$ cat config.mk
export PLATFORM = ihp-sg13g2
export DESIGN_NAME = mat_mult_seq_flat
export DESIGN_NICKNAME = d
export VERILOG_FILES = /design/src/rtl/mat_mult_seq_if.sv /design/src/rtl/mat_mult_seq.sv /design/src/flat_wrapper.sv
export SDC_FILE = /design/constraint.sdc
export NUM_CORES = 1
export LEC_CHECK = 0
export BUFFER_PORTS_ARGS = -buffer_cell sg13g2_buf_4
export CAP_MARGIN = 20
export CELL_PAD_IN_SITES_DETAIL_PLACEMENT = 1
export CELL_PAD_IN_SITES_GLOBAL_PLACEMENT = 1
export CORE_ASPECT_RATIO = 2
export CORE_MARGIN = 22
export CORE_UTILIZATION = 52
export CTS_BUF_LIST = sg13g2_buf_8
export CTS_CLUSTER_SIZE = 6
export DETAILED_ROUTE_END_ITERATION = 6
export GPL_TIMING_DRIVEN = 0
export PLACE_DENSITY_LB_ADDON = 0.12
export SYNTH_ARGS = -nofsm -noshare
export SYNTH_HDL_FRONTEND = slang
export SYNTH_SLANG_ARGS = --single-unit
$ cat constraint.sdc
create_clock -name clk -period 5.6 [get_ports clk]
set_input_delay 1.4 -clock clk [delete_from_list [all_inputs] [get_ports clk]]
set_output_delay 1.4 -clock clk [all_outputs]
set_load 0.005 [all_outputs]
$ cat src/rtl/mat_mult_seq_if.sv
// Handshake/data bundle for mat_mult_seq.
//   in_valid/in_ready/a_in/b_in : operand stream (a_11 / b_11 in the top slice)
//   out_valid/out_ready/c_*     : result stream, RES_W = 2*DATA_W+1 per element
//   busy                        : multiplier is stepping through the elements
//   op_cnt                      : completed output handshakes, wraps silently
// master = producer/consumer side, slave = the multiplier.
interface mat_mult_seq_if #(
  parameter int unsigned DATA_W = 8,
  parameter int unsigned CNT_W  = 8
);
  localparam int unsigned RES_W = 2*DATA_W + 1;

  logic                  in_valid;
  logic                  in_ready;
  logic [4*DATA_W-1:0]   a_in;
  logic [4*DATA_W-1:0]   b_in;
  logic                  out_valid;
  logic                  out_ready;
  logic [RES_W-1:0]      c_11;
  logic [RES_W-1:0]      c_12;
  logic [RES_W-1:0]      c_21;
  logic [RES_W-1:0]      c_22;
  logic                  busy;
  logic [CNT_W-1:0]      op_cnt;

  modport master (
    output in_valid, a_in, b_in, out_ready,
    input  in_ready, out_valid, c_11, c_12, c_21, c_22, busy, op_cnt
  );

  modport slave (
    input  in_valid, a_in, b_in, out_ready,
    output in_ready, out_valid, c_11, c_12, c_21, c_22, busy, op_cnt
  );
endinterface

$ cat src/rtl/mat_mult_seq.sv
// Sequenced 2x2 unsigned matrix multiplier, C = A x B.
// One shared multiply-add unit (two products + one add) produces one result
// element per cycle; a small FSM walks it over c_11, c_12, c_21, c_22.
// Ports:
//   clk  - clock, all state on posedge
//   rst  - asynchronous active-high reset
//   bus  - mat_mult_seq_if.slave (operand/result handshakes, busy, op_cnt)
module mat_mult_seq #(
  parameter int unsigned DATA_W         = 8,
  parameter int unsigned CNT_W          = 8,
  parameter int unsigned CLEAR_ON_START = 1
) (
  input  logic           clk,
  input  logic           rst,
  mat_mult_seq_if.slave  bus
);
  localparam int unsigned RES_W = 2*DATA_W + 1;
  localparam int unsigned PRD_W = 2*DATA_W;

  localparam logic [1:0] S_IDLE = 2'd0;
  localparam logic [1:0] S_CALC = 2'd1;
  localparam logic [1:0] S_DONE = 2'd2;

  logic [1:0]          state;
  logic [1:0]          idx;
  logic [4*DATA_W-1:0] a_r, b_r;
  logic [RES_W-1:0]    c_11, c_12, c_21, c_22;
  logic [CNT_W-1:0]    op_cnt;

  logic [DATA_W-1:0]   a_11, a_12, a_21, a_22;
  logic [DATA_W-1:0]   b_11, b_12, b_21, b_22;
  logic [DATA_W-1:0]   m_a0, m_a1, m_b0, m_b1;
  logic [PRD_W-1:0]    prod0, prod1;
  logic [RES_W-1:0]    mac;

  assign a_11 = a_r[4*DATA_W-1 -: DATA_W];
  assign a_12 = a_r[3*DATA_W-1 -: DATA_W];
  assign a_21 = a_r[2*DATA_W-1 -: DATA_W];
  assign a_22 = a_r[DATA_W-1:0];
  assign b_11 = b_r[4*DATA_W-1 -: DATA_W];
  assign b_12 = b_r[3*DATA_W-1 -: DATA_W];
  assign b_21 = b_r[2*DATA_W-1 -: DATA_W];
  assign b_22 = b_r[DATA_W-1:0];

  // idx[1] selects the row of A, idx[0] the column of B:
  // idx 0..3 -> c_11, c_12, c_21, c_22.
  always_comb begin
    m_a0 = idx[1] ? a_21 : a_11;
    m_a1 = idx[1] ? a_22 : a_12;
    m_b0 = idx[0] ? b_12 : b_11;
    m_b1 = idx[0] ? b_22 : b_21;
  end

  // Full-width products and a zero-extended sum: never truncates.
  assign prod0 = PRD_W'(m_a0) * PRD_W'(m_b0);
  assign prod1 = PRD_W'(m_a1) * PRD_W'(m_b1);
  assign mac   = RES_W'(prod0) + RES_W'(prod1);

  always_ff @(posedge clk or posedge rst) begin
    if (rst) begin
      state  <= S_IDLE;
      idx    <= '0;
      a_r    <= '0;
      b_r    <= '0;
      c_11   <= '0;
      c_12   <= '0;
      c_21   <= '0;
      c_22   <= '0;
      op_cnt <= '0;
    end else begin
      case (state)
        S_IDLE: begin
          if (bus.in_valid) begin
            a_r   <= bus.a_in;
            b_r   <= bus.b_in;
            idx   <= '0;
            state <= S_CALC;
            if (CLEAR_ON_START != 0) begin
              c_11 <= '0;
              c_12 <= '0;
              c_21 <= '0;
              c_22 <= '0;
            end
          end
        end
        S_CALC: begin
          case (idx)
            2'd0:    c_11 <= mac;
            2'd1:    c_12 <= mac;
            2'd2:    c_21 <= mac;
            default: c_22 <= mac;
          endcase
          idx <= idx + 2'd1;
          if (idx == 2'd3) state <= S_DONE;
        end
        S_DONE: begin
          if (bus.out_ready) begin
            op_cnt <= op_cnt + CNT_W'(1);
            state  <= S_IDLE;
          end
        end
        default: state <= S_IDLE;
      endcase
    end
  end

  // Handshake flags decode straight from the state register, so a reset
  // drops out_valid/busy immediately without needing extra flops.
  assign bus.in_ready  = (state == S_IDLE);
  assign bus.busy      = (state == S_CALC);
  assign bus.out_valid = (state == S_DONE);
  assign bus.c_11      = c_11;
  assign bus.c_12      = c_12;
  assign bus.c_21      = c_21;
  assign bus.c_22      = c_22;
  assign bus.op_cnt    = op_cnt;
endmodule

$ cat src/flat_wrapper.sv
// flat-port wrapper written by rule: the top's interface ports become plain ports
module mat_mult_seq_flat 
#(
  parameter int unsigned DATA_W         = 8,
  parameter int unsigned CNT_W          = 8,
  parameter int unsigned CLEAR_ON_START = 1
)
  (clk, rst, bus_in_valid, bus_a_in, bus_b_in, bus_out_ready, bus_in_ready, bus_out_valid, bus_c_11, bus_c_12, bus_c_21, bus_c_22, bus_busy, bus_op_cnt);
  mat_mult_seq_if #(.DATA_W(DATA_W), .CNT_W(CNT_W)) bus_i ();
  input  logic clk;
  input  logic rst;
  input wire logic [$bits(bus_i.in_valid)-1:0] bus_in_valid;
  input wire logic [$bits(bus_i.a_in)-1:0] bus_a_in;
  input wire logic [$bits(bus_i.b_in)-1:0] bus_b_in;
  input wire logic [$bits(bus_i.out_ready)-1:0] bus_out_ready;
  output wire logic [$bits(bus_i.in_ready)-1:0] bus_in_ready;
  output wire logic [$bits(bus_i.out_valid)-1:0] bus_out_valid;
  output wire logic [$bits(bus_i.c_11)-1:0] bus_c_11;
  output wire logic [$bits(bus_i.c_12)-1:0] bus_c_12;
  output wire logic [$bits(bus_i.c_21)-1:0] bus_c_21;
  output wire logic [$bits(bus_i.c_22)-1:0] bus_c_22;
  output wire logic [$bits(bus_i.busy)-1:0] bus_busy;
  output wire logic [$bits(bus_i.op_cnt)-1:0] bus_op_cnt;
  assign bus_i.in_valid = bus_in_valid;
  assign bus_i.a_in = bus_a_in;
  assign bus_i.b_in = bus_b_in;
  assign bus_i.out_ready = bus_out_ready;
  assign bus_in_ready = bus_i.in_ready;
  assign bus_out_valid = bus_i.out_valid;
  assign bus_c_11 = bus_i.c_11;
  assign bus_c_12 = bus_i.c_12;
  assign bus_c_21 = bus_i.c_21;
  assign bus_c_22 = bus_i.c_22;
  assign bus_busy = bus_i.busy;
  assign bus_op_cnt = bus_i.op_cnt;
  mat_mult_seq #(.DATA_W(DATA_W), .CNT_W(CNT_W), .CLEAR_ON_START(CLEAR_ON_START)) u_core (.clk(clk), .rst(rst), .bus(bus_i));
endmodule
$ cat ihp-sg13g2_excerpts/config.mk
# Some lines of ihp-sg13g2/config.mk
# A value set with ?= is a default, which the design's own settings replace.
export DONT_USE_CELLS += \
sg13g2_lgcp_1 \
sg13g2_sighold \
sg13g2_slgcp_1 \
sg13g2_dfrbp_2
export CORE_MARGIN ?= 17.5
export PLACE_DENSITY ?= 0.65
export MIN_ROUTING_LAYER    ?= Metal2
export MAX_ROUTING_LAYER    ?= Metal5
$ cat ihp-sg13g2_excerpts/tech.lef
# Some lines of ihp-sg13g2/lef/sg13g2_tech.lef
LAYER Metal2
  TYPE ROUTING ;
  DIRECTION VERTICAL ;
  PITCH 0.48 ;
  WIDTH 0.20 ;
END Metal2
LAYER Metal3
  TYPE ROUTING ;
  DIRECTION HORIZONTAL ;
  PITCH 0.42 ;
  WIDTH 0.20 ;
END Metal3
LAYER Metal4
  TYPE ROUTING ;
  DIRECTION VERTICAL ;
  PITCH 0.48 ;
  WIDTH 0.20 ;
END Metal4
LAYER Metal5
  TYPE ROUTING ;
  DIRECTION HORIZONTAL ;
  PITCH 0.42 ;
  WIDTH 0.20 ;
END Metal5
# Some lines of ihp-sg13g2/lef/sg13g2_stdcell.lef
SITE CoreSite
  CLASS CORE ;
  SIZE 0.48 BY 3.78 ;
END CoreSite
$ cat ihp-sg13g2_excerpts/setRC.tcl
# Some lines of ihp-sg13g2/setRC.tcl
# kohm/um and pF/um, for estimates until the routed wires are extracted.
set_layer_rc -layer Metal2 -resistance 2.53519E-03 -capacitance 1.69121E-04
set_layer_rc -layer Metal3 -resistance 1.54329E-03 -capacitance 1.82832E-04
set_layer_rc -layer Metal4 -resistance 6.31424E-04 -capacitance 1.66454E-04
set_layer_rc -layer Metal5 -resistance 6.84051E-04 -capacitance 8.57431E-05
set_wire_rc -signal -resistance 2.07259E-03 -capacitance 1.73072E-04
set_wire_rc -clock -resistance 2.48603E-03 -capacitance 1.44812E-04
$ cat ihp-sg13g2_excerpts/cells.lib
/* Parts of the Liberty data used for synthesis and timing (excerpt, values as in the source).
   Cells: for some kinds of gate, the type with the most total area after synthesis (run 1). It also
   covers part of the worst setup path after synthesis (run 1). Some of that path's arcs have their
   delay table, with only the index points near the path's slews and loads. Of an arc's conditions,
   only those that set its delay on the path are kept. The other tables are samples, cut to their
   first index points. Other cells, attributes and tables are omitted. */
/* ihp-sg13g2/lib/sg13g2_stdcell_typ_1p20V_25C.lib */
library (sg13g2_stdcell_typ_1p20V_25C) {
  delay_model : table_lookup;
  capacitive_load_unit (1,pf);
  leakage_power_unit : "1pW";
  time_unit : "1ns";
  voltage_unit : "1V";
  nom_temperature : 25;
  nom_voltage : 1.2;
  operating_conditions (sg13g2_stdcell_typ_1p20V_25C) {
    process : 1;
    temperature : 25;
    voltage : 1.2;
  }
  power_lut_template (POWER_7x7ds1) {
    variable_1 : input_transition_time;
    variable_2 : total_output_net_capacitance;
  }
  lu_table_template (TIMING_DELAY_7x7ds1) {
    variable_1 : input_net_transition;
    variable_2 : total_output_net_capacitance;
  }
  power_lut_template (passive_POWER_7x1ds1) {
    variable_1 : input_transition_time;
  }
  cell (sg13g2_a221oi_1) {
    area : 14.5152;
    pin (Y) {
      direction : "output";
      function : "!((A1*A2)+(B1*B2)+C1)";
      timing () {
        related_pin : "A1";
        timing_sense : negative_unate;
        timing_type : combinational;
        when : "(A2 * B1 * !B2 * !C1)";
        cell_rise (TIMING_DELAY_7x7ds1) {
          index_1 ("0.0186, 0.0966");
          index_2 ("0.001, 0.0234");
          values ( \
            "0.10679, 0.30735", \
            "0.135137, 0.3378" \
          );
        }
      }
    }
    pin (A1) {
      direction : "input";
      capacitance : 0.00296655;
      rise_capacitance : 0.00294125;
      fall_capacitance : 0.00299185;
    }
    pin (A2) {
      direction : "input";
      capacitance : 0.00300247;
      rise_capacitance : 0.00305076;
      fall_capacitance : 0.00295419;
    }
    pin (B1) {
      direction : "input";
      capacitance : 0.00292453;
      rise_capacitance : 0.00291621;
      fall_capacitance : 0.00293285;
    }
    pin (B2) {
      direction : "input";
      capacitance : 0.00302059;
      rise_capacitance : 0.00308525;
      fall_capacitance : 0.00295594;
    }
    pin (C1) {
      direction : "input";
      capacitance : 0.0028559;
      rise_capacitance : 0.00293337;
      fall_capacitance : 0.00277843;
    }
  }
  cell (sg13g2_and3_2) {
    area : 12.7008;
    pin (X) {
      direction : "output";
      function : "(A*B*C)";
      timing () {
        related_pin : "A";
        timing_sense : positive_unate;
        timing_type : combinational;
        cell_rise (TIMING_DELAY_7x7ds1) {
          index_1 ("0.0186, 0.0966, 0.174");
          index_2 ("0.001, 0.0468");
          values ( \
            "0.112059, 0.200639", \
            "0.146686, 0.235933", \
            "0.174149, 0.264959" \
          );
        }
      }
    }
    pin (A) {
      direction : "input";
      capacitance : 0.00255446;
      rise_capacitance : 0.00255073;
      fall_capacitance : 0.00255819;
    }
    pin (B) {
      direction : "input";
      capacitance : 0.00252396;
      rise_capacitance : 0.00257083;
      fall_capacitance : 0.00247709;
    }
    pin (C) {
      direction : "input";
      capacitance : 0.00252784;
      rise_capacitance : 0.00258596;
      fall_capacitance : 0.00246972;
    }
  }
  cell (sg13g2_buf_16) {
    area : 45.36;
    pin (X) {
      direction : "output";
      function : "A";
      timing () {
        related_pin : "A";
        timing_sense : positive_unate;
        timing_type : combinational;
        cell_rise (TIMING_DELAY_7x7ds1) {
          index_1 ("0.0186, 0.0966");
          index_2 ("0.001, 0.3744");
          values ( \
            "0.0559696, 0.129942", \
            "0.09361, 0.168776" \
          );
        }
      }
    }
    pin (A) {
      direction : "input";
      capacitance : 0.0170499;
      rise_capacitance : 0.0173358;
      fall_capacitance : 0.016764;
    }
  }
  cell (sg13g2_dfrbpq_1) {
    area : 48.9888;
    cell_leakage_power : 510.516;
    pin (Q) {
      direction : "output";
      function : "IQ";
      timing () {
        related_pin : "CLK";
        timing_sense : non_unate;
        timing_type : rising_edge;
        cell_rise (TIMING_DELAY_7x7ds1) {
          index_1 ("0.0186, 0.0966, 0.174");
          index_2 ("0.001, 0.0234, 0.039");
          values ( \
            "0.156312, 0.221556, 0.264872", \
            "0.193883, 0.259702, 0.303134", \
            "0.219552, 0.28525, 0.328671" \
          );
        }
      }
    }
    pin (CLK) {
      direction : "input";
      capacitance : 0.00276968;
      rise_capacitance : 0.00296935;
      fall_capacitance : 0.00253673;
      internal_power () {
        rise_power (passive_POWER_7x1ds1) {
          index_1 ("0.0186, 0.0966");
          values ( \
            "0.0110468, 0.0106605" \
          );
        }
      }
    }
    pin (D) {
      direction : "input";
      capacitance : 0.00141962;
      rise_capacitance : 0.00140953;
      fall_capacitance : 0.00142972;
    }
    pin (RESET_B) {
      direction : "input";
      capacitance : 0.00508666;
      rise_capacitance : 0.00509659;
      fall_capacitance : 0.00507838;
    }
    ff (IQ,IQN) {
      clear : "RESET_B'";
      clocked_on : "CLK";
      next_state : "D";
    }
  }
  cell (sg13g2_mux2_1) {
    area : 18.144;
    cell_leakage_power : 246.339;
    pin (X) {
      direction : "output";
      function : "(!S*A0)+(S*A1)";
    }
    pin (A0) {
      direction : "input";
      capacitance : 0.00278055;
      rise_capacitance : 0.00282301;
      fall_capacitance : 0.00273808;
    }
    pin (A1) {
      direction : "input";
      capacitance : 0.00288461;
      rise_capacitance : 0.0029269;
      fall_capacitance : 0.00284232;
    }
    pin (S) {
      direction : "input";
      capacitance : 0.00505031;
      rise_capacitance : 0.00509659;
      fall_capacitance : 0.00500403;
    }
  }
  cell (sg13g2_nand2_1) {
    area : 7.2576;
    cell_leakage_power : 81.2456;
    pin (Y) {
      direction : "output";
      function : "!(A*B)";
    }
    pin (A) {
      direction : "input";
      capacitance : 0.00288593;
      rise_capacitance : 0.00292764;
      fall_capacitance : 0.00284422;
    }
    pin (B) {
      direction : "input";
      capacitance : 0.00297812;
      rise_capacitance : 0.00309603;
      fall_capacitance : 0.0028602;
    }
  }
  cell (sg13g2_nand3b_1) {
    area : 12.7008;
    pin (Y) {
      direction : "output";
      function : "!(!A_N*B*C)";
      timing () {
        related_pin : "B";
        timing_sense : negative_unate;
        timing_type : combinational;
        cell_rise (TIMING_DELAY_7x7ds1) {
          index_1 ("0.0186, 0.0966");
          index_2 ("0.001, 0.0234");
          values ( \
            "0.0291764, 0.0932452", \
            "0.0570372, 0.136611" \
          );
        }
      }
    }
    pin (A_N) {
      direction : "input";
      capacitance : 0.00222256;
      rise_capacitance : 0.00225252;
      fall_capacitance : 0.00219259;
    }
    pin (B) {
      direction : "input";
      capacitance : 0.00297309;
      rise_capacitance : 0.00307879;
      fall_capacitance : 0.00286738;
    }
    pin (C) {
      direction : "input";
      capacitance : 0.00298984;
      rise_capacitance : 0.00311115;
      fall_capacitance : 0.00286853;
    }
  }
  cell (sg13g2_o21ai_1) {
    area : 9.072;
    pin (Y) {
      direction : "output";
      function : "!((A1+A2)*B1)";
      timing () {
        related_pin : "A2";
        timing_sense : negative_unate;
        timing_type : combinational;
        cell_rise (TIMING_DELAY_7x7ds1) {
          index_1 ("0.0186, 0.0966, 0.174");
          index_2 ("0.001, 0.0234, 0.039");
          values ( \
            "0.0584838, 0.216364, 0.323736", \
            "0.0878974, 0.251992, 0.359716", \
            "0.108542, 0.286795, 0.394957" \
          );
        }
      }
    }
    pin (A1) {
      direction : "input";
      capacitance : 0.00337155;
      rise_capacitance : 0.00346418;
      fall_capacitance : 0.00327892;
    }
    pin (A2) {
      direction : "input";
      capacitance : 0.0033406;
      rise_capacitance : 0.00352754;
      fall_capacitance : 0.00315366;
    }
    pin (B1) {
      direction : "input";
      capacitance : 0.00320963;
      rise_capacitance : 0.00329962;
      fall_capacitance : 0.00311964;
    }
  }
  cell (sg13g2_xnor2_1) {
    area : 14.5152;
    cell_leakage_power : 194.767;
    pin (Y) {
      direction : "output";
      function : "!(A^B)";
      timing () {
        related_pin : "B";
        timing_sense : positive_unate;
        timing_type : combinational;
        when : "A";
        cell_fall (TIMING_DELAY_7x7ds1) {
          index_1 ("0.0186, 0.0966");
          index_2 ("0.001, 0.0234, 0.039");
          values ( \
            "0.0719399, 0.16319, 0.226812", \
            "0.103958, 0.197621, 0.261463" \
          );
        }
      }
      internal_power () {
        related_pin : "B";
        rise_power (POWER_7x7ds1) {
          index_1 ("0.0186, 0.0966, 0.174");
          index_2 ("0.001, 0.0234, 0.039");
          values ( \
            "0.00795466, 0.0079216, 0.00774113", \
            "0.00761747, 0.00777512, 0.00773681", \
            "0.00762305, 0.00778906, 0.00773407" \
          );
        }
      }
    }
    pin (A) {
      direction : "input";
      capacitance : 0.00562179;
      rise_capacitance : 0.00565498;
      fall_capacitance : 0.0055886;
    }
    pin (B) {
      direction : "input";
      capacitance : 0.00508831;
      rise_capacitance : 0.00510961;
      fall_capacitance : 0.00506701;
    }
  }
}
After elaboration in Yosys (flattened, before gate mapping)
Index checks and enable logic that the tools add are counted.
{ "word_totals": {"ff_bits": 144, "in_bits": 68, "output_inout_bits": 79} }
{ "classes": {"n_addsub": 3, "n_mul": 2, "n_eq_ne": 12, "muxes": 19, "reduce_logical": 12} }
{ "ops": {"columns": ["cell", "count"], "rows": [
  ["$pmux 17 s2", 4],
  ["$mux 17", 5],
  ["$mul 8x8->16", 2],
  ["$mux 8", 4],
  ["$add 16x16->17", 1],
  ["$reduce_and 3->1", 5],
  ["$add 8x1->8 const B", 1],
  ["$mux 2", 4],
  ["$ne 2x1->1 const B", 4],
  ["$eq 2x2->1 const B", 3],
  ["$ne 2x2->1 const B", 3],
  ["$pmux 2 s3", 1],
  ["$reduce_and 2->1", 3],
  ["$eq 2x1->1 const B", 2],
  ["$logic_not 2->1", 2],
  ["$pmux 2 s2", 1],
  ["$reduce_or 3->1", 1],
  ["$add 2x1->2 const B", 1],
  ["$reduce_bool 2->1", 1]
]} }

Logic depth before layout (Yosys ltp)
Gate-level depths: netlist (run 1).
{ "depth": {"depth_word": 5, "mapped_depth": 34, "depth_no_buf": 22} }

Least setup slack after synthesis (run 1)
OpenSTA, ideal clock, no wires.
{ "synth_path": {"path_kind": "register to register", "start": "register u_core.idx[1]", "end": "register u_core.c_22[15], in the netlist u_core.bus.c_22[15]", "setup_time_ps": 130, "arrival_ps": 3553, "required_time_ps": 5470, "path_slack_ps": 1917, "stages_incl_launch_ff": 31, "n_path_buf": 8, "period_less_slack_ps": 3683, "path_cell_list": "dfrbpq_1 -> buf_16 -> buf_16 -> mux2_1 -> buf_4 -> buf_4 -> nand3b_1 -> a21oi_1 -> or3_1 -> buf_2 -> xnor2_1 -> and4_1 -> nor4_1 -> xnor2_1 -> o21ai_1 -> xor2_1 -> and3_1 -> buf_8 -> o21ai_1 -> a221oi_1 -> a21oi_2 -> o21ai_1 -> and3_2 -> buf_8 -> a21o_1 -> a221oi_1 -> buf_4 -> o21ai_1 -> a221oi_1 -> xnor2_1 -> o21ai_1"} }
{ "synth_between": {"elab_chain_cells": 5, "word_cells_on_any_way": 13} }
{ "synth_lines": {"columns": ["element", "line_no", "rtl"], "rows": [
  ["from (decl)", "mat_mult_seq.sv:25", "logic [1:0] idx;"],
  ["from (signal assigned)", "mat_mult_seq.sv:93", "idx <= idx + 2'd1;"],
  ["$mux 8 (on tied branches)", "mat_mult_seq.sv:48, mat_mult_seq.sv:49", null],
  ["$mul 8x8->16 (on tied branches)", "mat_mult_seq.sv:55, mat_mult_seq.sv:56", null],
  ["$add 16x16->17", "mat_mult_seq.sv:57", "assign mac = RES_W'(prod0) + RES_W'(prod1);"],
  ["$mux 17", "mat_mult_seq.sv:87", "case (idx)"],
  ["$pmux 17 s2", "mat_mult_seq.sv:71", "case (state)"],
  ["to (signal assigned)", "mat_mult_seq.sv:91", "default: c_22 <= mac;"],
  ["to (decl)", "mat_mult_seq.sv:27", "logic [RES_W-1:0] c_11, c_12, c_21, c_22;"]
]} }
Several ways; a longest one is shown, not always the timed one. The select of a mux whose other input is x is not followed.
A chain may end at the register's enable or synchronous reset.

Worst setup path after layout (run 1)
{ "layout_path": {"start": "register u_core.idx[0]", "end": "register u_core.c_22[15], in the netlist u_core.bus.c_22[15]"} }
{ "layout_between": {"elab_chain_cells": 5, "word_cells_on_any_way": 13} }
{ "layout_lines": {"columns": ["element", "line_no"], "rows": [
  ["$mux 8 (on tied branches)", "mat_mult_seq.sv:50, mat_mult_seq.sv:51"],
  ["$mul 8x8->16 (on tied branches)", "mat_mult_seq.sv:55, mat_mult_seq.sv:56"],
  ["$add 16x16->17", "mat_mult_seq.sv:57"],
  ["$mux 17", "mat_mult_seq.sv:87"],
  ["$pmux 17 s2", "mat_mult_seq.sv:71"]
]} }
Several ways; a longest one is shown, not always the timed one. The select of a mux whose other input is x is not followed.

The excerpt's cells in the synthesized netlist (run 1)
{ "synth_cells_by_type": {"columns": ["cell_type", "count", "total_area_um2"], "rows": [
  ["dfrbpq_1", 144, 7054.4],
  ["xnor2_1", 157, 2278.9],
  ["nand2_1", 290, 2104.7],
  ["mux2_1", 114, 2068.4],
  ["o21ai_1", 176, 1596.7],
  ["a221oi_1", 18, 261.3],
  ["nand3b_1", 12, 152.4],
  ["buf_16", 3, 136.1],
  ["and3_2", 1, 12.7],
  ["types not in the excerpt (27)", 649, 6382.1],
  ["total", 1564, 22047.6]
]} }

Cell delays on the worst setup path before layout (run 1)
OpenSTA, ideal clock, no wires.
{ "synth_launch": {"path_kind": "register to register", "launch_clk_at_ns": 0.0000} }
{ "synth_arcs": {"columns": ["cell_type", "pins", "edge_in_out", "input_transition_ns", "load_pF", "cell_delay_ns"], "rows": [
  ["dfrbpq_1", "CLK -> Q", "rise -> rise", 0.0000, 0.0173, 0.1948],
  ["buf_16", "A -> X", "rise -> rise", 0.0798, 0.0377, 0.0929],
  ["buf_16", "A -> X", "rise -> rise", 0.0261, 0.0497, 0.0693],
  ["mux2_1", "S -> X", "rise -> fall", 0.0266, 0.0036, 0.1495],
  ["buf_4", "A -> X", "fall -> fall", 0.0369, 0.0198, 0.0843],
  ["buf_4", "A -> X", "fall -> fall", 0.0306, 0.0343, 0.0913],
  ["nand3b_1", "B -> Y", "fall -> rise", 0.0409, 0.0031, 0.0436],
  ["a21oi_1", "A2 -> Y", "rise -> fall", 0.0380, 0.0025, 0.0573],
  ["or3_1", "B -> X", "fall -> fall", 0.0390, 0.0026, 0.1407],
  ["buf_2", "A -> X", "fall -> fall", 0.0331, 0.0152, 0.0870],
  ["xnor2_1", "B -> Y", "fall -> fall", 0.0368, 0.0169, 0.1446],
  ["and4_1", "D -> X", "fall -> fall", 0.1239, 0.0030, 0.1308],
  ["[... 7 more ...]", null, null, null, null, null],
  ["a221oi_1", "A1 -> Y", "fall -> rise", 0.0462, 0.0119, 0.2144],
  ["a21oi_2", "A2 -> Y", "rise -> fall", 0.2156, 0.0147, 0.1317],
  ["o21ai_1", "A2 -> Y", "fall -> rise", 0.0836, 0.0026, 0.0943],
  ["and3_2", "A -> X", "rise -> rise", 0.0715, 0.0087, 0.1505],
  ["buf_8", "A -> X", "rise -> rise", 0.0454, 0.0231, 0.0776],
  ["a21o_1", "A1 -> X", "rise -> rise", 0.0262, 0.0030, 0.0908],
  ["a221oi_1", "A2 -> Y", "rise -> fall", 0.0290, 0.0036, 0.0711],
  ["buf_4", "A -> X", "fall -> fall", 0.0758, 0.0176, 0.1015],
  ["o21ai_1", "A1 -> Y", "fall -> rise", 0.0303, 0.0059, 0.1055],
  ["a221oi_1", "A1 -> Y", "rise -> fall", 0.1010, 0.0051, 0.1082],
  ["xnor2_1", "B -> Y", "fall -> fall", 0.0886, 0.0130, 0.1507],
  ["o21ai_1", "A1 -> Y", "fall -> rise", 0.1004, 0.0014, 0.0992]
]} }
{ "synth_path_end": {"arrival_ns": 3.5527, "required_time_ns": 5.4698, "path_slack_ns": 1.9171} }

==> out/qor.yml, run 1 <==
max_freq_mhz: 194
fin_worst_skew_ns: 0.00934
grt_overflow: 0
pre_cts_slack_ns: 0.482
ant_nets: 0
cts_buffers: 49
nWellTaps: 0
period_minus_slack_ns: 5.17
drt_iter0_drc: 804
synth_top_area_cell: "dfrbpq_1"
cts_root_buffer: "buf_8"
tightest_slew_ns: 0.432
slowest_stage: "nor4_1"
htreeDepth: 5
insertion_delay_ns: 0.32
path_clk_slew_ns: 0.03
viasPerCell: 6.48
cp-start-kind: "flop"
diodes: 0
rsz0062_at_grt: "no"
yosysSeqAreaShare_pct: 32.0
cts.sinks: 144
slew_viol_final: 0
antenna_found_initial: 0
synth_compound_area_share_pct: 14.6
worstSetupPathType: "flop to flop"
wl_metal4_um: 5700
io_pins: 147
wire_per_inst_um: 31.2
synth_top_area_share_pct: 32.0
fin_util_pct: 62.3
firstDrtPassIters: 5
cts_setup_buffers: 0
grt_usage_pct: 12.2
outcome: "finished, violations left"
cp.required_ns: 5.78
cp-end-kind: "flop"
coreArea_mm2: 0.0418
drc_errors: 0
violations: "max-fanout violations"
syn_area_mm2: 0.0220
gp_congestion: 0.536
relSlewSlack_pct: 82.8
max-cap-violations: 0
io_buffers: 146
synthMuxAreaShare_pct: 9.56
synth_xor_area_share_pct: 13.8
grt_start_max_net_pins: 17
rows: 76
hpwlAfterDp_um: 48200
tritoncts: "done"
synthSimpleGateAreaFrac_pct: 22.1
wirelength_um: 58100
synth-seq-cells: 144
die-area_mm2: 0.0636
synth_area_leaders: "dfrbpq_1 32%, xnor2_1 10%, nand2_1 9.5%"
finalSetupViolCount: 0
vias: 12100
die_x_um: 190
clockBufferDepth: 3
period_share_pct: 92.3
ctsHoldBuffers: 0
synth_comb_area_leader: "simple AND/OR/NAND/NOR gates"
nNetsFinal: 1915
synthTopCellsByCount: "290 x nand2_1, 176 x o21ai_1, 157 x xnor2_1"
drive_above_1_share_pct: 15.2
synthesis.nets: 1632
drt-metal2-wl_um: 32700
hold_violations: 0
synthDistinctLibCells: 36
cp_slowest_stage_delay_ns: 0.28
wl_metal3_um: 19700
tns_ns: 0
crit_arrival_ns: 5.35
synth_area_per_cell_um2: 14.1
synth.most_common_cell: "nand2_1"
synthCells: 1564
crit_path_max_fanout: 8
die_h_um: 335
area_growth_pct: 18.1
grt_first_pass_wirelength_um: 86400
drv_fanout: 1
start_util_pct: 52.8
synthFlopType: "dfrbpq_1"
fin_ws_ns: 0.433
grt_pass1_vias: 11600
ys_warn_count: 1
min_path_type: "flop to flop"
cts_resized: 0
==> cells in the final DEF, fill, tap and decap left out, types with 3 or more instances in the layout <==
master and n:
nand2_1 290, o21ai_1 176, buf_4 169, buf_1 162, xnor2_1 157, dfrbpq_1 144, mux2_1 114, nor2_1 86
a21oi_1 63, buf_8 59, inv_1 54, xor2_1 52, and2_1 46, nand2b_1 35, a21o_1 35, buf_2 33
nand3_1 29, a22oi_1 26, a221oi_1 18, or2_1 17, nor2b_1 17, nand3b_1 12, and3_1 11, nor3_1 9
nand2_2 8, or3_1 8, nand4_1 7, nor4_1 5, and4_1 5, a21oi_2 4, buf_16 3
==> final timing paths <==
path	slack, ns	cells after the start	startpoint	to
setup / recovery	0.43	32	u_core.idx[0]	u_core.bus.c_22[15]
hold / removal	0.28	2	u_core.bus.c_21[2]	u_core.bus.c_21[2]
setup reg to reg	0.43	32	u_core.idx[0]	u_core.bus.c_22[15]
hold reg to reg	0.28	2	u_core.bus.c_21[2]	u_core.bus.c_21[2]
max in group asynchronous	3.15	6	rst	u_core.bus.c_11[0]
min in group asynchronous	1.64	3	rst	u_core.b_r[25]
==> worst max-delay path, delay by kind of cell, from the launching register on <==
family                    cells  cell delay (ns)
AOI/OAI and AO/OA            13             1.79
buffers and inverters        10             1.45
and+or+nand+nor               6             0.86
xor gates and xnor gates      2             0.52
DFF                           1             0.22
muxes                         1             0.20
==> routing by layer <==
| metal | track usage [%] | part of all wire, % |
|---|---|---|
| Metal5 | 0 | 0 |
| Metal4 | 2.51 | 9.8 |
| Metal3 | 14.2 | 34 |
| Metal2 | 35.0 | 56 |
==> stage by stage <==
stage	hold WS, ns	instance area, µm²	instances
floorplan	0.268	22000	1564
global placement	0.273	24200	1710
detailed placement	0.279	24800	1796
CTS	0.285	26000	1861
global route	0.299	26000	1861
finish	0.282	26000	1861
==> logic make-up (layout without fill, tap and decap cells) <==
logic type,count (synthesis),in the layout
compound gates,322,322
mux,116,116
xor+xnor,209,209
flops,144,144
buf+inv,183,480
simple gates,590,590
==> state kept, by name, indices dropped and copies added (netlist names) <==
signal and flops:
u_core.a_r 32, u_core.bus.c_22 17, u_core.bus.op_cnt 8, u_core.state 2, u_core.b_r 32, u_core.bus.c_11 17, u_core.bus.c_12 17, u_core.bus.c_21 17
u_core.idx 2
==> area by class of cell <==
class,count,area [µm²]
buffer,145,1560
clock buffer,49,1160
clock inverter,16,87.1
fill,2899,15700
inverter,38,207
multi-input combinational,1237,13200
sequential,144,7050
timing repair buffer,232,2740
Power of run 1 is left out: the tool's default activity adds up to more than one toggle a clock period on the data nets, which glitch-free logic cannot reach.
==> run 2, diff against run 1 <==
--- a/config.mk
+++ b/config.mk
@@ -11,12 +11,13 @@
 export CELL_PAD_IN_SITES_GLOBAL_PLACEMENT = 1
 export CORE_ASPECT_RATIO = 2
 export CORE_MARGIN = 22
-export CORE_UTILIZATION = 52
+export CORE_UTILIZATION = 48
 export CTS_BUF_LIST = sg13g2_buf_8
 export CTS_CLUSTER_SIZE = 6
 export DETAILED_ROUTE_END_ITERATION = 6
 export GPL_TIMING_DRIVEN = 0
 export PLACE_DENSITY_LB_ADDON = 0.12
+export SKIP_LAST_GASP = 1
 export SYNTH_ARGS = -nofsm -noshare
 export SYNTH_HDL_FRONTEND = slang
 export SYNTH_SLANG_ARGS = --single-unit
==> constraint.sdc (replaced) <==
create_clock -name clk -period 5.8 [get_ports clk]
set_input_delay 1.45 -clock clk [delete_from_list [all_inputs] [get_ports clk]]
set_output_delay 1.45 -clock clk [all_outputs]
set_load 0.005 [all_outputs]
==> out/qor.yml, run 2 (same netlist as run 1, synthesis figures left out) <==
cts_root_buffer: "buf_8"
cts_buffers: 49
io_buffers: 146
cp.required_ns: 5.99
hpwlAfterDp_um: 47900
clockBufferDepth: 3
nNetsFinal: 1917
finalSetupViolCount: 0
crit_path_max_fanout: 8
final_cell_mix: "290 x nand2_1, 176 x o21ai_1, 169 x buf_4"
die_h_um: 347
diodes: 0
die-area_mm2: 0.0679
wirelength_um: 58100
reg.largest.list: "u_core.a_r (32), u_core.b_r (32)"
drive_above_1_share_pct: 15.1
period_minus_slack_ns: 5.08
cts_resized: 0
io_pins: 147
drc_errors: 0
cp-start-kind: "flop"
ctsHoldBuffers: 0
htreeDepth: 5
tns_ns: 0
tritoncts: "done"
cts.sinks: 144
drt_iter0_drc: 776
coreArea_mm2: 0.0457
pre_cts_slack_ns: 0.761
firstDrtPassIters: 5
area_growth_pct: 18.1
min_path_type: "flop to flop"
insertion_delay_ns: 0.32
slowest_stage: "nor4_1"
wire_per_inst_um: 31.2
rows: 80
cp_slowest_stage_delay_ns: 0.28
hold_ws_ns: 0.281
ant_nets: 0
drv_fanout: 1
tightest_slew_ns: 0.385
rsz0062_at_grt: "no"
cts_setup_buffers: 0
path_common_cell: "xnor2_1"
period_share_pct: 87.7
relSlewSlack_pct: 84.7
nWellTaps: 0
die_x_um: 196
antenna_found_initial: 0
cp-end-kind: "flop"
fin_ws_ns: 0.716
hold_violations: 0
grt_overflow: 0
violations: "max-fanout violations"
vias: 11800
grt_usage_pct: 11.4
grt_first_pass_wirelength_um: 88200
grt_start_max_net_pins: 17
crit_arrival_ns: 5.27
worstSetupPathType: "flop to flop"
path_clk_slew_ns: 0.03
fin_worst_skew_ns: 0.0115
final_common_cell: "nand2_1"
viasPerCell: 6.34
grt_pass1_vias: 11900
fin_util_pct: 57.0
start_util_pct: 48.2
slew_viol_final: 0
gp_congestion: 0.563
max_freq_mhz: 197
max-cap-violations: 0
outcome: "finished, violations left"
run 2: changes by cell type in the layout (fill, tap and decap cells not counted), sizes merged:
| cell | before | now |
|---|---|---|
| buf | 426 | 428 |
run 2: layout make-up:
| type | count | area [µm²] |
|---|---|---|
| repair buffers | 234 | 2760 |
| inverters | 38 | 207 |
| clock buffers | 49 | 1160 |
| clock inverters | 16 | 87.1 |
| multi-input cells | 1237 | 13200 |
| fillers | 3246 | 19700 |
| plain buffers | 145 | 1560 |
| flip-flops and latches | 144 | 7050 |
run 2: worst paths after layout:
check                                          start                   end  slack, ns  depth (start not counted)
worst min-delay path            u_core.bus.op_cnt[7]  u_core.bus.op_cnt[7]       0.28                          1
worst max-delay path                   u_core.idx[1]   u_core.bus.c_22[15]       0.72                         31
worst min register to register  u_core.bus.op_cnt[7]  u_core.bus.op_cnt[7]       0.28                          1
min in group asynchronous                        rst    u_core.bus.c_22[5]       1.60                          3
max in group asynchronous                        rst        u_core.a_r[16]       3.21                          7
worst max register to register         u_core.idx[1]   u_core.bus.c_22[15]       0.72                         31
run 2: worst max-delay path, delay by kind of cell, from the launching register on:
family                    cells  cell delay, ns
AOI/OAI and AO/OA            11            1.68
buffers and inverters        10            1.34
DFF                           1            0.21
xor gates and xnor gates      5            0.92
and+or+nand+nor               4            0.62
muxes                         1            0.18
run 2: per-layer routing:
| metal | routed length [µm] | vias to the layer above | part of all wire (%) | global-route usage (%) |
|---|---|---|---|---|
| Metal5 | 0 | - | 0 | 0 |
| Metal4 | 2540 | 0 | 4.4 | 0.552 |
| Metal3 | 22500 | 324 | 39 | 15.4 |
| Metal2 | 33100 | 5603 | 57 | 31.7 |
| Metal1 | - | 5888 | - | - |
run 2: through the flow:
| step | cell area (µm²) | std cells |
|---|---|---|
| floorplan | 22000 | 1564 |
| global placement | 24200 | 1710 |
| detailed placement | 24800 | 1798 |
| CTS | 26000 | 1863 |
| global route | 26000 | 1863 |
| finish | 26000 | 1863 |
Power of run 2 is left out for the same reason.
==> run 3, diff against run 2 <==
--- a/config.mk
+++ b/config.mk
@@ -5,7 +5,7 @@
 export SDC_FILE = /design/constraint.sdc
 export NUM_CORES = 1
 export LEC_CHECK = 0
-export BUFFER_PORTS_ARGS = -buffer_cell sg13g2_buf_4
+export BUFFER_PORTS_ARGS = -buffer_cell sg13g2_buf_2
 export CAP_MARGIN = 20
 export CELL_PAD_IN_SITES_DETAIL_PLACEMENT = 1
 export CELL_PAD_IN_SITES_GLOBAL_PLACEMENT = 1
==> out/qor.yml, run 3 (same netlist as run 1, synthesis figures left out) <==
ctsHoldBuffers: 0
fin_worst_skew_ns: 0.0111
violations: "max-fanout violations"
cts_resized: 0
max_freq_mhz: 194
grt_start_max_net_pins: 17
cts_buffers: 49
gp_congestion: 0.559
die_x_um: 196
slowest_stage: "a221oi_1"
rows: 80
worstSetupPathType: "flop to flop"
reg.largest.list: "u_core.a_r (32), u_core.b_r (32)"
min_path_type: "flop to flop"
io_buffers: 146
grt_first_pass_wirelength_um: 88600
firstDrtPassIters: 4
insertion_delay_ns: 0.33
path_clk_slew_ns: 0.03
nNetsFinal: 1915
tritoncts: "done"
relSlewSlack_pct: 83.7
die-area_mm2: 0.0679
slew_viol_final: 0
die_h_um: 347
tns_ns: 0
vias: 11900
coreArea_mm2: 0.0457
ant_nets: 0
final_cell_mix: "290 x nand2_1, 179 x buf_2, 176 x o21ai_1"
period_minus_slack_ns: 5.15
hpwlAfterDp_um: 47800
rr_worst_depth: 33
io_pins: 147
drc_errors: 0
drt_iter0_drc: 821
cp-end-kind: "flop"
rsz0062_at_grt: "no"
finalSetupViolCount: 0
wire_per_inst_um: 31.3
nWellTaps: 0
viasPerCell: 6.37
drive_above_1_share_pct: 15.2
area_growth_pct: 14.5
diodes: 0
outcome: "finished, violations left"
cts.sinks: 144
fin_util_pct: 55.2
clockBufferDepth: 3
antenna_found_initial: 0
grt_usage_pct: 11.5
grt_overflow: 0
grt_pass1_vias: 12000
crit_arrival_ns: 5.34
cp.required_ns: 5.99
cp-start-kind: "flop"
cts_root_buffer: "buf_8"
tightest_slew_ns: 0.409
crit_path_max_fanout: 8
wirelength_um: 58300
max-cap-violations: 0
hold_depth: 2
cp_slowest_stage_delay_ns: 0.30
cts_setup_buffers: 0
start_util_pct: 48.2
hold_violations: 0
period_share_pct: 88.8
htreeDepth: 5
drv_fanout: 1
final_common_cell: "nand2_1"
[run 3: cell count changes in the layout (fill, tap and decap cells not counted), sizes merged]
| cell | previous run | this run |
|---|---|---|
| buf | 428 | 426 |
[run 3: path summary, 6_finish.rpt]
path / slack [ns] / end / from
worst min register to register: 0.28 / u_core.bus.c_12[0] / u_core.bus.c_12[0]
max in group asynchronous: 3.22 / u_core.b_r[10] / rst
worst min-delay path: 0.28 / u_core.bus.c_12[0] / u_core.bus.c_12[0]
worst max register to register: 0.65 / u_core.bus.c_22[15] / u_core.idx[1]
worst max-delay path: 0.65 / u_core.bus.c_22[15] / u_core.idx[1]
min in group asynchronous: 1.69 / u_core.bus.c_21[13] / rst
[run 3: stage by stage]
| step | setup slack (ns) | std cells | hold WS (ns) | area, µm² |
|---|---|---|---|---|
| 2_1_floorplan | 1.69 | 1564 | 0.268 | 22000 |
| 6_report | 0.649 | 1861 | 0.281 | 25200 |
| 3_5_place_dp | 0.676 | 1796 | 0.276 | 24000 |
| 3_3_place_gp | 0.649 | 1710 | 0.270 | 23400 |
| 5_1_grt | 0.236 | 1861 | 0.298 | 25200 |
| 4_1_cts | 0.664 | 1861 | 0.284 | 25200 |
[run 3: area by class of cell]
cell class              count  area [µm²]
fillers                  3232       20500
multi-input cells        1237       13200
flip-flops and latches    144        7050
repair buffers            232        1950
plain buffers             145        1560
clock buffers              49        1160
inverters                  38         207
clock inverters            16        87.1
[run 3: worst max-delay path, delay by kind of cell, from the launching register on]
family | cells | cell delay [ns]
AOI/OAI and AO/OA | 13 | 1.92
buffers and inverters | 11 | 1.43
xor gates and xnor gates | 4 | 0.72
and+or+nand+nor | 4 | 0.55
DFF | 1 | 0.21
muxes | 1 | 0.19
[run 3: metal layers]
layer | up-vias | wire, µm | track usage (%)
Metal1 | 5887 | - | -
Metal2 | 5625 | 33200 | 31.5
Metal3 | 338 | 22600 | 15.7
Metal4 | 0 | 2550 | 0.585
Metal5 | - | 0 | 0
Power of run 3 is left out for the same reason.
